[config.mk]
export PLATFORM = asap7
export DESIGN_NAME = ttrng
export DESIGN_NICKNAME = d
export VERILOG_FILES = /design/src/rtl/ttrng.sv
export SDC_FILE = /design/constraint.sdc
export NUM_CORES = 1
export LEC_CHECK = 0
export ABC_AREA = 1
export BUFFER_PORTS_ARGS = -buffer_cell BUFx2_ASAP7_75t_R
export CORE_ASPECT_RATIO = 0.5
export CORE_MARGIN = 1.2
export CORE_UTILIZATION = 58
export CORNER = BC
export DETAILED_ROUTE_END_ITERATION = 8
export HOLD_SLACK_MARGIN = 6.0
export PLACE_DENSITY = 0.84
export SYNTH_ARGS = -nofsm -noshare
export SYNTH_HDL_FRONTEND = slang
export SYNTH_SLANG_ARGS = --single-unit
[constraint.sdc]
# times in ps, capacitances in fF
create_clock -name clk -period 205 [get_ports clk]
set_input_delay 20.5 -clock clk [delete_from_list [all_inputs] [get_ports clk]]
set_output_delay 20.5 -clock clk [all_outputs]
set_load 10 [all_outputs]
[src/rtl/ttrng.sv]
// ttrng: TRNG tile. Raw entropy bit -> optional Von Neumann debias -> 32-bit Galois LFSR whitener, plus stuck-source monitor.
// Optional internal ring-oscillator source compiled in with `define TTRNG_RING_OSC_EN (selected by ui_in[3]).
module ttrng #(
    parameter logic [31:0] SEED       = 32'h0000_0001,
    parameter logic [31:0] POLY       = 32'h8020_0003,
    parameter int          HEALTH_RUN = 32
) (
    input  logic       clk,
    input  logic       rst_n,
    input  logic       ena,
    input  logic [7:0] ui_in,
    output logic [7:0] uo_out,
    input  logic [7:0] uio_in,
    output logic [7:0] uio_out,
    output logic [7:0] uio_oe
);
    localparam int               RUN_W   = $clog2(HEALTH_RUN + 1);
    localparam logic [RUN_W-1:0] RUN_MAX = RUN_W'(HEALTH_RUN);
    localparam logic [RUN_W-1:0] RUN_ONE = RUN_W'(1);

    // One whitener step; an all-zero result would lock the LFSR, so reload the seed instead.
    function automatic logic [31:0] lfsr_step(input logic [31:0] s, input logic b);
        logic [31:0] n;
        n = (s >> 1) ^ ((s[0] ^ b) ? POLY : 32'h0);
        return (n == 32'h0) ? SEED : n;
    endfunction

    logic             w_raw;
    logic             w_deb_en;
    logic             w_acc;
    logic             w_bit;
    logic             w_pair_full_nx;
    logic             w_pair_bit_nx;
    logic [31:0]      w_lfsr_nx;
    logic [RUN_W-1:0] w_run_nx;
    logic             w_unused;

    logic [31:0]      r_lfsr;
    logic [7:0]       r_byte;
    logic [2:0]       r_bit_cnt;
    logic             r_strobe;
    logic             r_health;
    logic             r_pair_full;
    logic             r_pair_bit;
    logic             r_deb_prev;
    logic [RUN_W-1:0] r_run;
    logic             r_prev;

`ifdef TTRNG_RING_OSC_EN
    (* keep, dont_touch = "true" *) logic [2:0] w_ro;
    logic r_sync1;
    logic r_sync2;

    assign w_ro[0] = ~w_ro[2];
    assign w_ro[1] = ~w_ro[0];
    assign w_ro[2] = ~w_ro[1];

    always_ff @(posedge clk or negedge rst_n) begin
        if (!rst_n) begin
            r_sync1 <= 1'b0;
            r_sync2 <= 1'b0;
        end else if (ena) begin
            r_sync1 <= w_ro[2];
            r_sync2 <= r_sync1;
        end
    end

    assign w_raw = ui_in[3] ? r_sync2 : ui_in[0];
`else
    assign w_raw = ui_in[0];
`endif

    assign w_deb_en = ui_in[1];
    assign w_unused = ^{uio_in, ui_in[7:2]};

    // A change of debias mode since the last enabled cycle discards any half-filled pair.
    always_comb begin
        w_acc          = 1'b0;
        w_bit          = w_raw;
        w_pair_full_nx = 1'b0;
        w_pair_bit_nx  = r_pair_bit;
        if (!w_deb_en) begin
            w_acc = 1'b1;
        end else if (r_pair_full && (r_deb_prev == w_deb_en)) begin
            w_acc = (r_pair_bit != w_raw);
            w_bit = r_pair_bit;
        end else begin
            w_pair_full_nx = 1'b1;
            w_pair_bit_nx  = w_raw;
        end
    end

    assign w_lfsr_nx = lfsr_step(r_lfsr, w_bit);
    assign w_run_nx  = ((r_run == '0) || (w_raw != r_prev)) ? RUN_ONE :
                       (r_run == RUN_MAX) ? r_run : r_run + RUN_ONE;

    always_ff @(posedge clk or negedge rst_n) begin
        if (!rst_n) begin
            r_lfsr      <= SEED;
            r_byte      <= 8'h00;
            r_bit_cnt   <= 3'd0;
            r_strobe    <= 1'b0;
            r_health    <= 1'b0;
            r_pair_full <= 1'b0;
            r_pair_bit  <= 1'b0;
            r_deb_prev  <= 1'b0;
            r_run       <= '0;
            r_prev      <= 1'b0;
        end else if (!ena) begin
            r_strobe <= 1'b0;
        end else begin
            r_deb_prev  <= w_deb_en;
            r_pair_full <= w_pair_full_nx;
            r_pair_bit  <= w_pair_bit_nx;
            r_run       <= w_run_nx;
            r_prev      <= w_raw;
            r_health    <= r_health | (w_run_nx == RUN_MAX);
            r_strobe    <= 1'b0;
            if (w_acc) begin
                r_lfsr    <= w_lfsr_nx;
                r_bit_cnt <= r_bit_cnt + 3'd1;
                if (r_bit_cnt == 3'd7) begin
                    r_byte   <= w_lfsr_nx[7:0];
                    r_strobe <= 1'b1;
                end
            end
        end
    end

    assign uo_out  = r_byte;
    assign uio_out = {6'b00_0000, r_health, r_strobe};
    assign uio_oe  = 8'b0000_0011;
endmodule

[asap7_excerpts/config.mk]
# Excerpt of asap7/config.mk
# The design's config.mk overrides what is set with ?=.
export DONT_USE_CELLS          = *x1p*_ASAP7* *xp*_ASAP7*
export DONT_USE_CELLS          += SDF* ICG*
export MIN_ROUTING_LAYER       ?= M2
export MIN_CLK_ROUTING_LAYER   ?= M4
export MAX_ROUTING_LAYER       ?= M7
[asap7_excerpts/tech.lef]
# Excerpt of asap7/lef/asap7_tech_1x_201209.lef
LAYER M2
  TYPE ROUTING ;
  DIRECTION HORIZONTAL ;
  WIDTH 0.018 ;
  PITCH 0.045 0.036 ;
END M2
LAYER M3
  TYPE ROUTING ;
  DIRECTION VERTICAL ;
  PITCH 0.036 ;
  WIDTH 0.018 ;
END M3
LAYER M4
  TYPE ROUTING ;
  DIRECTION HORIZONTAL ;
  PITCH 0.048 ;
  WIDTH 0.024 ;
END M4
LAYER M5
  TYPE ROUTING ;
  DIRECTION VERTICAL ;
  PITCH 0.048 ;
  WIDTH 0.024 ;
END M5
LAYER M6
  TYPE ROUTING ;
  DIRECTION HORIZONTAL ;
  PITCH 0.064 ;
  WIDTH 0.032 ;
END M6
LAYER M7
  TYPE ROUTING ;
  DIRECTION VERTICAL ;
  PITCH 0.064 ;
  WIDTH 0.032 ;
  TYPE ROUTING ;
  DIRECTION VERTICAL ;
END M7
# Excerpt of asap7/lef/asap7sc7p5t_28_R_1x_220121a.lef
SITE asap7sc7p5t
  CLASS CORE ;
  SIZE 0.054 BY 0.270 ;
END asap7sc7p5t
[asap7_excerpts/setRC.tcl]
# Excerpt of asap7/setRC.tcl
# Resistance in kohm and capacitance in fF, per um of wire. Final timing uses extracted values instead.
set_layer_rc -layer M2 -resistance 4.62311E-02 -capacitance 1.84542E-01
set_layer_rc -layer M3 -resistance 3.63251E-02 -capacitance 1.53955E-01
set_layer_rc -layer M4 -resistance 2.03083E-02 -capacitance 1.89434E-01
set_layer_rc -layer M5 -resistance 1.93005E-02 -capacitance 1.71593E-01
set_layer_rc -layer M6 -resistance 1.18619E-02 -capacitance 1.76146E-01
set_layer_rc -layer M7 -resistance 1.25311E-02 -capacitance 1.47030E-01
set_wire_rc -signal -resistance 3.23151E-02 -capacitance 1.73323E-01
set_wire_rc -clock -resistance 5.13971E-02 -capacitance 1.44549E-01
[asap7_excerpts/cells.lib]
/* An excerpt, not the whole library; the values are those that the flow read. Cells: for some kinds
   of gate, the type with the most total area after synthesis. It also covers part of the worst
   setup path after layout. Some of that path's arcs have their delay table, with only the index
   points near the path's slews and loads. Of an arc's conditions, only those that set its delay on
   the path are kept. Further tables are examples, with their first few index points only. All files
   have the units and conditions of the first. Other cells, attributes and tables are omitted. */
/* asap7/lib/NLDM/asap7sc7p5t_AO_RVT_FF_nldm_211120.lib.gz */
library (asap7sc7p5t_AO_RVT_FF_nldm_211120) {
  delay_model : table_lookup;
  capacitive_load_unit (1,ff);
  leakage_power_unit : "1pW";
  time_unit : "1ps";
  voltage_unit : "1V";
  nom_temperature : 0;
  nom_voltage : 0.77;
  operating_conditions (PVT_0P77V_0C) {
    process : 1;
    temperature : 0;
    voltage : 0.77;
  }
  lu_table_template (delay_template_7x7_x1) {
    variable_1 : input_net_transition;
    variable_2 : total_output_net_capacitance;
  }
  power_lut_template (power_template_7x7_x1) {
    variable_1 : input_transition_time;
    variable_2 : total_output_net_capacitance;
  }
  cell (AOI21x1_ASAP7_75t_R) {
    area : 0.11664;
    leakage_power () {
      value : 80.7926;
    }
    pin (Y) {
      direction : output;
      function : "(!A1 * !B) + (!A2 * !B)";
      max_capacitance : 23.04;
      timing () {
        related_pin : "B";
        timing_sense : negative_unate;
        timing_type : combinational;
        when : "(A1 * !A2)";
        cell_rise (delay_template_7x7_x1) {
          index_1 ("5, 10");
          index_2 ("0.72, 1.44");
          values ( \
            "7.57425, 9.47029", \
            "9.04459, 10.9626" \
          );
        }
      }
      internal_power () {
        related_pin : "B";
        when : "(!A1 * !A2)";
        rise_power (power_template_7x7_x1) {
          index_1 ("5, 10, 20");
          index_2 ("0.36, 0.72, 1.44");
          values ( \
            "0.3248, 0.329582, 0.334552", \
            "0.319334, 0.321987, 0.326667", \
            "0.323579, 0.324528, 0.326231" \
          );
        }
      }
    }
    pin (A1) {
      direction : input;
      capacitance : 1.23979;
      rise_capacitance : 1.22328;
      fall_capacitance : 1.23979;
    }
    pin (A2) {
      direction : input;
      capacitance : 1.08977;
      rise_capacitance : 1.08884;
      fall_capacitance : 1.08977;
    }
    pin (B) {
      direction : input;
      capacitance : 1.24162;
      rise_capacitance : 1.24162;
      fall_capacitance : 1.23913;
    }
  }
}
/* asap7/lib/NLDM/asap7sc7p5t_INVBUF_RVT_FF_nldm_220122.lib.gz */
library (asap7sc7p5t_INVBUF_RVT_FF_nldm_211120) {
  lu_table_template (delay_template_7x7_x1) {
    variable_1 : input_net_transition;
    variable_2 : total_output_net_capacitance;
  }
  cell (BUFx6f_ASAP7_75t_R) {
    area : 0.1458;
    pin (Y) {
      direction : output;
      function : "A";
      max_capacitance : 184.32;
      timing () {
        related_pin : "A";
        timing_sense : positive_unate;
        timing_type : combinational;
        cell_fall (delay_template_7x7_x1) {
          index_1 ("20, 40");
          index_2 ("11.52, 23.04, 46.08");
          values ( \
            "20.795, 25.6444, 34.9128", \
            "25.426, 30.38, 39.6808" \
          );
        }
      }
    }
    pin (A) {
      direction : input;
      capacitance : 1.33316;
      rise_capacitance : 1.33316;
      fall_capacitance : 1.32962;
    }
  }
  cell (INVx1_ASAP7_75t_R) {
    area : 0.04374;
    pin (Y) {
      direction : output;
      function : "!A";
      max_capacitance : 46.08;
      timing () {
        related_pin : "A";
        timing_sense : negative_unate;
        timing_type : combinational;
        cell_rise (delay_template_7x7_x1) {
          index_1 ("10, 20, 40");
          index_2 ("1.44, 2.88, 5.76");
          values ( \
            "8.77241, 12.5882, 20.1878", \
            "11.5546, 16.0743, 23.6779", \
            "15.3862, 21.4407, 30.6086" \
          );
        }
      }
    }
    pin (A) {
      direction : input;
      capacitance : 0.683716;
      rise_capacitance : 0.683678;
      fall_capacitance : 0.683716;
    }
  }
}
/* asap7/lib/NLDM/asap7sc7p5t_SIMPLE_RVT_FF_nldm_211120.lib.gz */
library (asap7sc7p5t_SIMPLE_RVT_FF_nldm_250407) {
  lu_table_template (delay_template_7x7) {
    variable_1 : input_net_transition;
    variable_2 : total_output_net_capacitance;
  }
  cell (AND2x2_ASAP7_75t_R) {
    area : 0.08748;
    pin (Y) {
      direction : output;
      function : "(A * B)";
      max_capacitance : 92.16;
      timing () {
        related_pin : "A";
        timing_sense : positive_unate;
        timing_type : combinational;
        cell_fall (delay_template_7x7) {
          index_1 ("20, 40");
          index_2 ("1.44, 2.88");
          values ( \
            "19.8157, 22.0731", \
            "25.0816, 27.4386" \
          );
        }
      }
    }
    pin (A) {
      direction : input;
      capacitance : 0.565527;
      rise_capacitance : 0.565527;
      fall_capacitance : 0.554236;
    }
    pin (B) {
      direction : input;
      capacitance : 0.577011;
      rise_capacitance : 0.576139;
      fall_capacitance : 0.577011;
    }
  }
  cell (NAND2x2_ASAP7_75t_R) {
    area : 0.1458;
    pin (Y) {
      direction : output;
      function : "(!A) + (!B)";
      max_capacitance : 92.16;
      timing () {
        related_pin : "A";
        timing_sense : negative_unate;
        timing_type : combinational;
        cell_rise (delay_template_7x7) {
          index_1 ("5, 10, 20, 40");
          index_2 ("1.44, 2.88, 5.76");
          values ( \
            "7.70223, 9.71987, 13.6363", \
            "9.34862, 11.3785, 15.3199", \
            "12.2252, 14.6549, 18.7669", \
            "16.3774, 19.5022, 24.8643" \
          );
        }
      }
    }
    pin (A) {
      direction : input;
      capacitance : 2.09909;
      rise_capacitance : 2.09909;
      fall_capacitance : 2.03619;
    }
    pin (B) {
      direction : input;
      capacitance : 2.22176;
      rise_capacitance : 2.21795;
      fall_capacitance : 2.22176;
    }
  }
  cell (NOR2x1_ASAP7_75t_R) {
    area : 0.08748;
    cell_leakage_power : 45.8729;
    leakage_power () {
      value : 45.8729;
    }
    pin (Y) {
      direction : output;
      function : "(!A * !B)";
      max_capacitance : 46.08;
    }
    pin (A) {
      direction : input;
      capacitance : 1.08944;
      rise_capacitance : 1.05275;
      fall_capacitance : 1.08944;
    }
    pin (B) {
      direction : input;
      capacitance : 1.10419;
      rise_capacitance : 1.10419;
      fall_capacitance : 1.10223;
    }
  }
  cell (NOR2x2_ASAP7_75t_R) {
    area : 0.1458;
    pin (Y) {
      direction : output;
      function : "(!A * !B)";
      max_capacitance : 92.16;
      timing () {
        related_pin : "B";
        timing_sense : negative_unate;
        timing_type : combinational;
        cell_fall (delay_template_7x7) {
          index_1 ("5, 10, 20");
          index_2 ("5.76, 11.52");
          values ( \
            "11.1926, 17.9782", \
            "12.7118, 19.545", \
            "15.7468, 22.679" \
          );
        }
      }
    }
    pin (A) {
      direction : input;
      capacitance : 2.10831;
      rise_capacitance : 2.03878;
      fall_capacitance : 2.10831;
    }
    pin (B) {
      direction : input;
      capacitance : 2.22658;
      rise_capacitance : 2.22658;
      fall_capacitance : 2.22236;
    }
  }
}
/* asap7/lib/NLDM/asap7sc7p5t_SEQ_RVT_FF_nldm_220123.lib */
library (asap7sc7p5t_SEQ_RVT_FF_nldm_220123) {
  lu_table_template (delay_template_7x7) {
    variable_1 : input_net_transition;
    variable_2 : total_output_net_capacitance;
  }
  power_lut_template (passive_power_template_7x1) {
    variable_1 : input_transition_time;
  }
  cell (DFFASRHQNx1_ASAP7_75t_R) {
    area : 0.37908;
    leakage_power () {
      value : 190.671;
    }
    pin (QN) {
      direction : output;
      function : "IQN";
      max_capacitance : 46.08;
      timing () {
        related_pin : "CLK";
        timing_sense : non_unate;
        timing_type : rising_edge;
        cell_fall (delay_template_7x7) {
          index_1 ("20, 40");
          index_2 ("1.44, 2.88");
          values ( \
            "44.7739, 51.0991", \
            "48.9207, 55.2367" \
          );
        }
      }
    }
    pin (CLK) {
      direction : input;
      capacitance : 0.503152;
      rise_capacitance : 0.503152;
      fall_capacitance : 0.502958;
      internal_power () {
        when : "(!D * !RESETN * !SETN * !QN)";
        rise_power (passive_power_template_7x1) {
          index_1 ("5, 10");
          values ( \
            "0.3345, 0.32966" \
          );
        }
      }
    }
    pin (D) {
      direction : input;
      capacitance : 0.623429;
      rise_capacitance : 0.623429;
      fall_capacitance : 0.620511;
    }
    pin (RESETN) {
      direction : input;
      capacitance : 0.802909;
      rise_capacitance : 0.802909;
      fall_capacitance : 0.800303;
    }
    pin (SETN) {
      direction : input;
      capacitance : 1.16446;
      rise_capacitance : 1.16211;
      fall_capacitance : 1.16446;
    }
    ff (IQN,IQNN) {
      clear : "!SETN";
      clocked_on : "CLK";
      next_state : "!D";
      preset : "!RESETN";
    }
  }
}
# == Use of the excerpt's cells after synthesis ==
# synth_cell_usage
cell_type,n,total_area_um2
DFFASRHQNx1,55,20.849
AOI21x1,35,4.082
NOR2x1,27,2.362
AND2x2,22,1.925
INVx1,40,1.750
NAND2x2,2,0.292
NOR2x2,2,0.292
BUFx6f,1,0.146
types not in the excerpt (21),121,11.912
total,305,43.609

# == Cell delays on the worst setup path of the routed design ==
# Loads are pin plus wire capacitance. Wire resistance can move a delay away from a plain table lookup.
# layout_launch
path_kind,reg2reg
launch_clock_arrival_ps,43.3
# layout_arcs
cell_type,arc,edge_in_out,wire_delay_in_ps,input_transition_ps,fanout,output_load_fF,cell_delay_ps
DFFASRHQNx1,CLK to QN,rise to fall,0.0,20.7,2,2.10,47.7
INVx1,A to Y,fall to rise,0.2,23.2,2,2.95,17.0
NAND2x2,A to Y,rise to fall,0.2,22.7,2,2.83,9.6
NAND2x2,A to Y,fall to rise,0.2,12.3,3,3.14,12.4
AO21x2,A1 to Y,rise to rise,0.2,15.6,2,2.97,19.5
NOR2x2,B to Y,rise to fall,0.2,13.2,7,9.58,17.5
BUFx6f,A to Y,fall to fall,1.3,30.2,21,15.07,22.4
AND2x2,A to Y,fall to fall,5.1,24.4,1,1.49,21.0
AOI21x1,B to Y,fall to rise,0.2,7.8,1,0.84,8.7
# layout_capture
t_arrival_ps,226.8
t_required_ps,235.1
slack_ps,8.3

==> results.env <==
POWER_DENSITY_mW_PER_MM2=33200
POST-SYNTH-TOP-AREA-FRACTION_PCT=47.8
YS_SEQ_ELEMENTS=55
NET-SWITCHING-POWER_mW=0.665
FILL_CELLS=361
REGAREA_UM2=20.8
FIN_CRIT_SH_PCT=96.0
CRITICAL-PATH-MAX-STAGE-DELAY_PS=48
POST-DP-HPWL_UM=499
WORST_VDD_DROP_mV=12.0
SYNTHESIS.AREA_UM2=43.6
SYNTHFLOPTYPE='DFFASRHQNx1_ASAP7_75t_R'
YOSYS_WARNINGS=1
DETAIL_ROUTE.ITER0.VIOLATIONS=81
TNS_PS=0
FMAX_MHz=5080
CRIT_PATH_FREQUENT_CELL='NAND2x2_ASAP7_75t_R'
DIE_OUTLINE_AREA_UM2=125
TOTAL_POWER_mW=1.63
TRITONCTS_NUM_SINKS=55
CTS-HTREE-LEVELS=2
DRIVE_ABOVE_1_SHARE_PCT=22.3
SYNTH.LARGEST_AREA_CELL='DFFASRHQNx1_ASAP7_75t_R'
ROUTEDLENGTHM2_UM=244
POWER.COMBINATIONAL.FRACTION_PCT=40.3
GR-USAGE-ALL-LAYERS_PCT=7.08
ROUTED_WIRE_LENGTH_PER_INSTANCE_UM=1.54
SKEW_PS=2.86
CLK_PATH_BUF_DEPTH=2
FINALINSTANCEAREA_UM2=49.3
CRITICAL_PATH_ARRIVAL_PS=227
FIN_WORST_HOLD_SLACK_PS=10.2
TOP_LEVEL_PORTS=43
FINALHOLDVIOLATIONS=0
AREA_TAKEN_BY_MULTI_INPUT_LOGIC_GATES_UM2=18.5
ROUTABILITYCONGESTION=0.563
POST_SYNTH_MAIN_AREA_CONTRIBUTORS='DFFASRHQNx1_ASAP7_75t_R (48%), AOI21x1_ASAP7_75t_R (9.4%), NOR2x1_ASAP7_75t_R (5.4%)'
CTS_MADE_BUFFERS=5
GRT_SETUP_UNREPAIRED='false'
HOLD_PATH_CLASS='in -> reg'
SYNTH_CELLS=305
ROUTE.VIAS.TOTAL=2665
LIST_OF_MOST_FREQUENT_POST_SYNTHESIS_CELLS='DFFASRHQNx1_ASAP7_75t_R (55), INVx1_ASAP7_75t_R (40), AOI21x1_ASAP7_75t_R (35), NOR2x1_ASAP7_75t_R (27), AO21x1_ASAP7_75t_R (25)'
MAX-CAP-VIOLATIONS=0
FINAL_PERIOD_MINUS_WORST_SETUP_SLACK_PS=197
GR-TOTAL-OVERFLOW=0
M3WIRELENGTH_UM=321
MAXIMUM_NUMBER_OF_PINS_ON_ONE_NET_BEFORE_GLOBAL_ROUTE_REPAIR=29
PORTBUFFERS=14
PROPORTION_OF_SYNTHESIZED_FLIP_FLOPS_HAVING_ASYNCHRONOUS_SET_OR_RESET_PCT=100
TIMING.SETUP.CRITICAL_PATH_CLASS='reg -> reg'
POWER_REPORT.INTERNAL_TOTAL_mW=0.969
SLOWEST_STAGE='DFFASRHQNx1_ASAP7_75t_R'
CRIT_PATH_START_KIND='flip-flop'
GRT_PASS1_VIAS=2664
TIGHTESTPINTRANSITION_PS=84.8
ANTENNA_CELLS_INSERTED=0
SETUP_VIOL_COUNT_FINAL=0
POST_DP_CELL_AREA_UM2=47.7
WL_M4_UM=78
POWER_FRAC_SEQ_PCT=45.7
DRTANTENNAVIOLNETS=0
GLOBAL_ROUTE_WIRE_LENGTH_BEFORE_REPAIR_UM=1160
FLOORPLAN.CORE_AREA_UM2=72.5
SLEW_MARGIN_REL_PCT=73.5
SYNTHMOSTINSTANTIATEDCELL='DFFASRHQNx1_ASAP7_75t_R'
CTS_TREE='built'
SYNTH_SEQ_AREA_SHARE_PCT=47.8
FLOW.AREA_GROWTH_FROM_SYNTHESIS_PCT=13.0
CTS.ROOT.BUFFER_CELL='BUFx4_ASAP7_75t_R'
PATH_CELLS='INVx1 -> NAND2x2 -> NAND2x2 -> AO21x2 -> NOR2x2 -> BUFx6f -> AND2x2 -> AOI21x1'
POWER_SWITCHING_SHARE_PCT=40.7
POST_CTS.REPAIR.SETUP_BUFFERS=0
CRITICAL_PATH_REQUIRED_PS=235
CLK-INSERTION-DELAY-LATE_PS=44
CRIT_FANOUT=21
COUNT_OF_CELL_TYPES_IN_THE_NETLIST=29
SYN-MEAN-INSTANCE-AREA_UM2=0.143
DRC=0
P_CLK_SHARE_PCT=14.1
FINISH.CELL_COUNT_WITHOUT_FILLERS=429
FLOORPLAN_DIE_WIDTH_UM=14.7
VIASPERCELL=6.21
FINISH.NET_COUNT=403
PLACE_INST=414
DRT_PASS1_ITERATIONS=3
CTS.CLK_SLEW.WORST_PATHS_PS=21
CORE.ROWCOUNT=22
CP-END-KIND='flip-flop'
DIE_HEIGHT_UM=8.53
DETAIL_ROUTE.WIRELENGTH_UM=659
STATUS='completed'
INITIAL_CELL_DENSITY_OF_THE_CORE_PCT=60.2
FINAL_NUMBER_OF_MAX_TRANSITION_VIOLATIONS=0
CELLLEAKAGEPOWER_nW=23.3
## metal layers
metal	track usage (%)	part of all wire, %
M7	0	0
M6	0	0
M5	1.49	2.1
M4	2.54	12
M3	14.6	49
M2	15.9	37
## critical path, delay by kind of cell (launching register included)
family | cells | cell delay (ps)
buffers and inverters | 2 | 39
and+or+nand+nor | 4 | 61
DFF | 1 | 48
AOI/OAI and AO/OA | 2 | 28
## cell type report
class,instances,share of cell area [%]
timing repair buffer,33,5.83
tie,69,6.12
inverter,42,3.82
clock buffer,8,1.89
tap,44,2.60
sequential,55,42.3
multi-input combinational,178,37.4
## through the flow
step	worst slack, ps	util (%)
3_3_place_gp	10.4	65.9
6_report	8.26	68.0
2_1_floorplan	10.0	-
4_1_cts	4.19	67.9
5_1_grt	0.433	68.0
3_5_place_dp	7.41	65.9
## final timing paths
path	slack [ps]	endpoint	from	depth (start not counted)
setup / recovery	8	r_lfsr[16]	r_deb_prev	8
hold / removal	10	r_prev	ui_in[0]	3
min in group asynchronous	15	r_lfsr[0]	rst_n	5
max in group asynchronous	147	r_lfsr[13]	rst_n	5
setup reg to reg	8	r_lfsr[16]	r_deb_prev	8
hold reg to reg	37	r_health	r_health	1
## registers in the layout, summed over array words and instances (netlist names)
name	count
r_lfsr	32
uo_out	8
r_run	6
r_bit_cnt	3
r_deb_prev	1
r_health	1
r_pair_bit	1
r_pair_full	1
r_prev	1
r_strobe	1
## power groups by stage
stage	sequential (mW)	combinational [mW]	clock, mW
after floorplan	0.733	0.591	0
after global placement	0.754	0.643	0
after detailed placement	0.758	0.653	0
after CTS	0.747	0.658	0.232
after global routing	0.757	0.689	0.244
final	0.746	0.658	0.230
## cells in the final DEF, fill, tap and decap left out, types with 13 or more instances in the layout
cell                     instances
AOI21x1_ASAP7_75t_R             35
NOR2x1_ASAP7_75t_R              27
AND2x2_ASAP7_75t_R              22
AO21x1_ASAP7_75t_R              25
NAND2x1_ASAP7_75t_R             13
DFFASRHQNx1_ASAP7_75t_R         55
TIEHIx1_ASAP7_75t_R             57
BUFx2_ASAP7_75t_R               22
OAI21x1_ASAP7_75t_R             16
INVx1_ASAP7_75t_R               40
## repair_timing
| action | 4_1_cts | 5_1_grt |
|---|---|---|
| hold buffers | 7 | 0 |
| endpoints found under the hold margin | 29 | 0 |
| gates resized for setup | 0 | 4 |
| setup endpoints to repair | 0 | 20 |
## kinds of logic (layout without fill, tap and decap cells)
kind of cell	Yosys count	after routing	share of synthesized area, %
and+or+nand+nor	86	86	18.6
AOI/OAI and AO/OA	84	84	20.7
buffers and inverters	70	83	9.73
DFF	55	55	47.8
xor gates and xnor gates	8	8	2.94
other	2	69	0.201
Power figures use the tool's default switching activity.
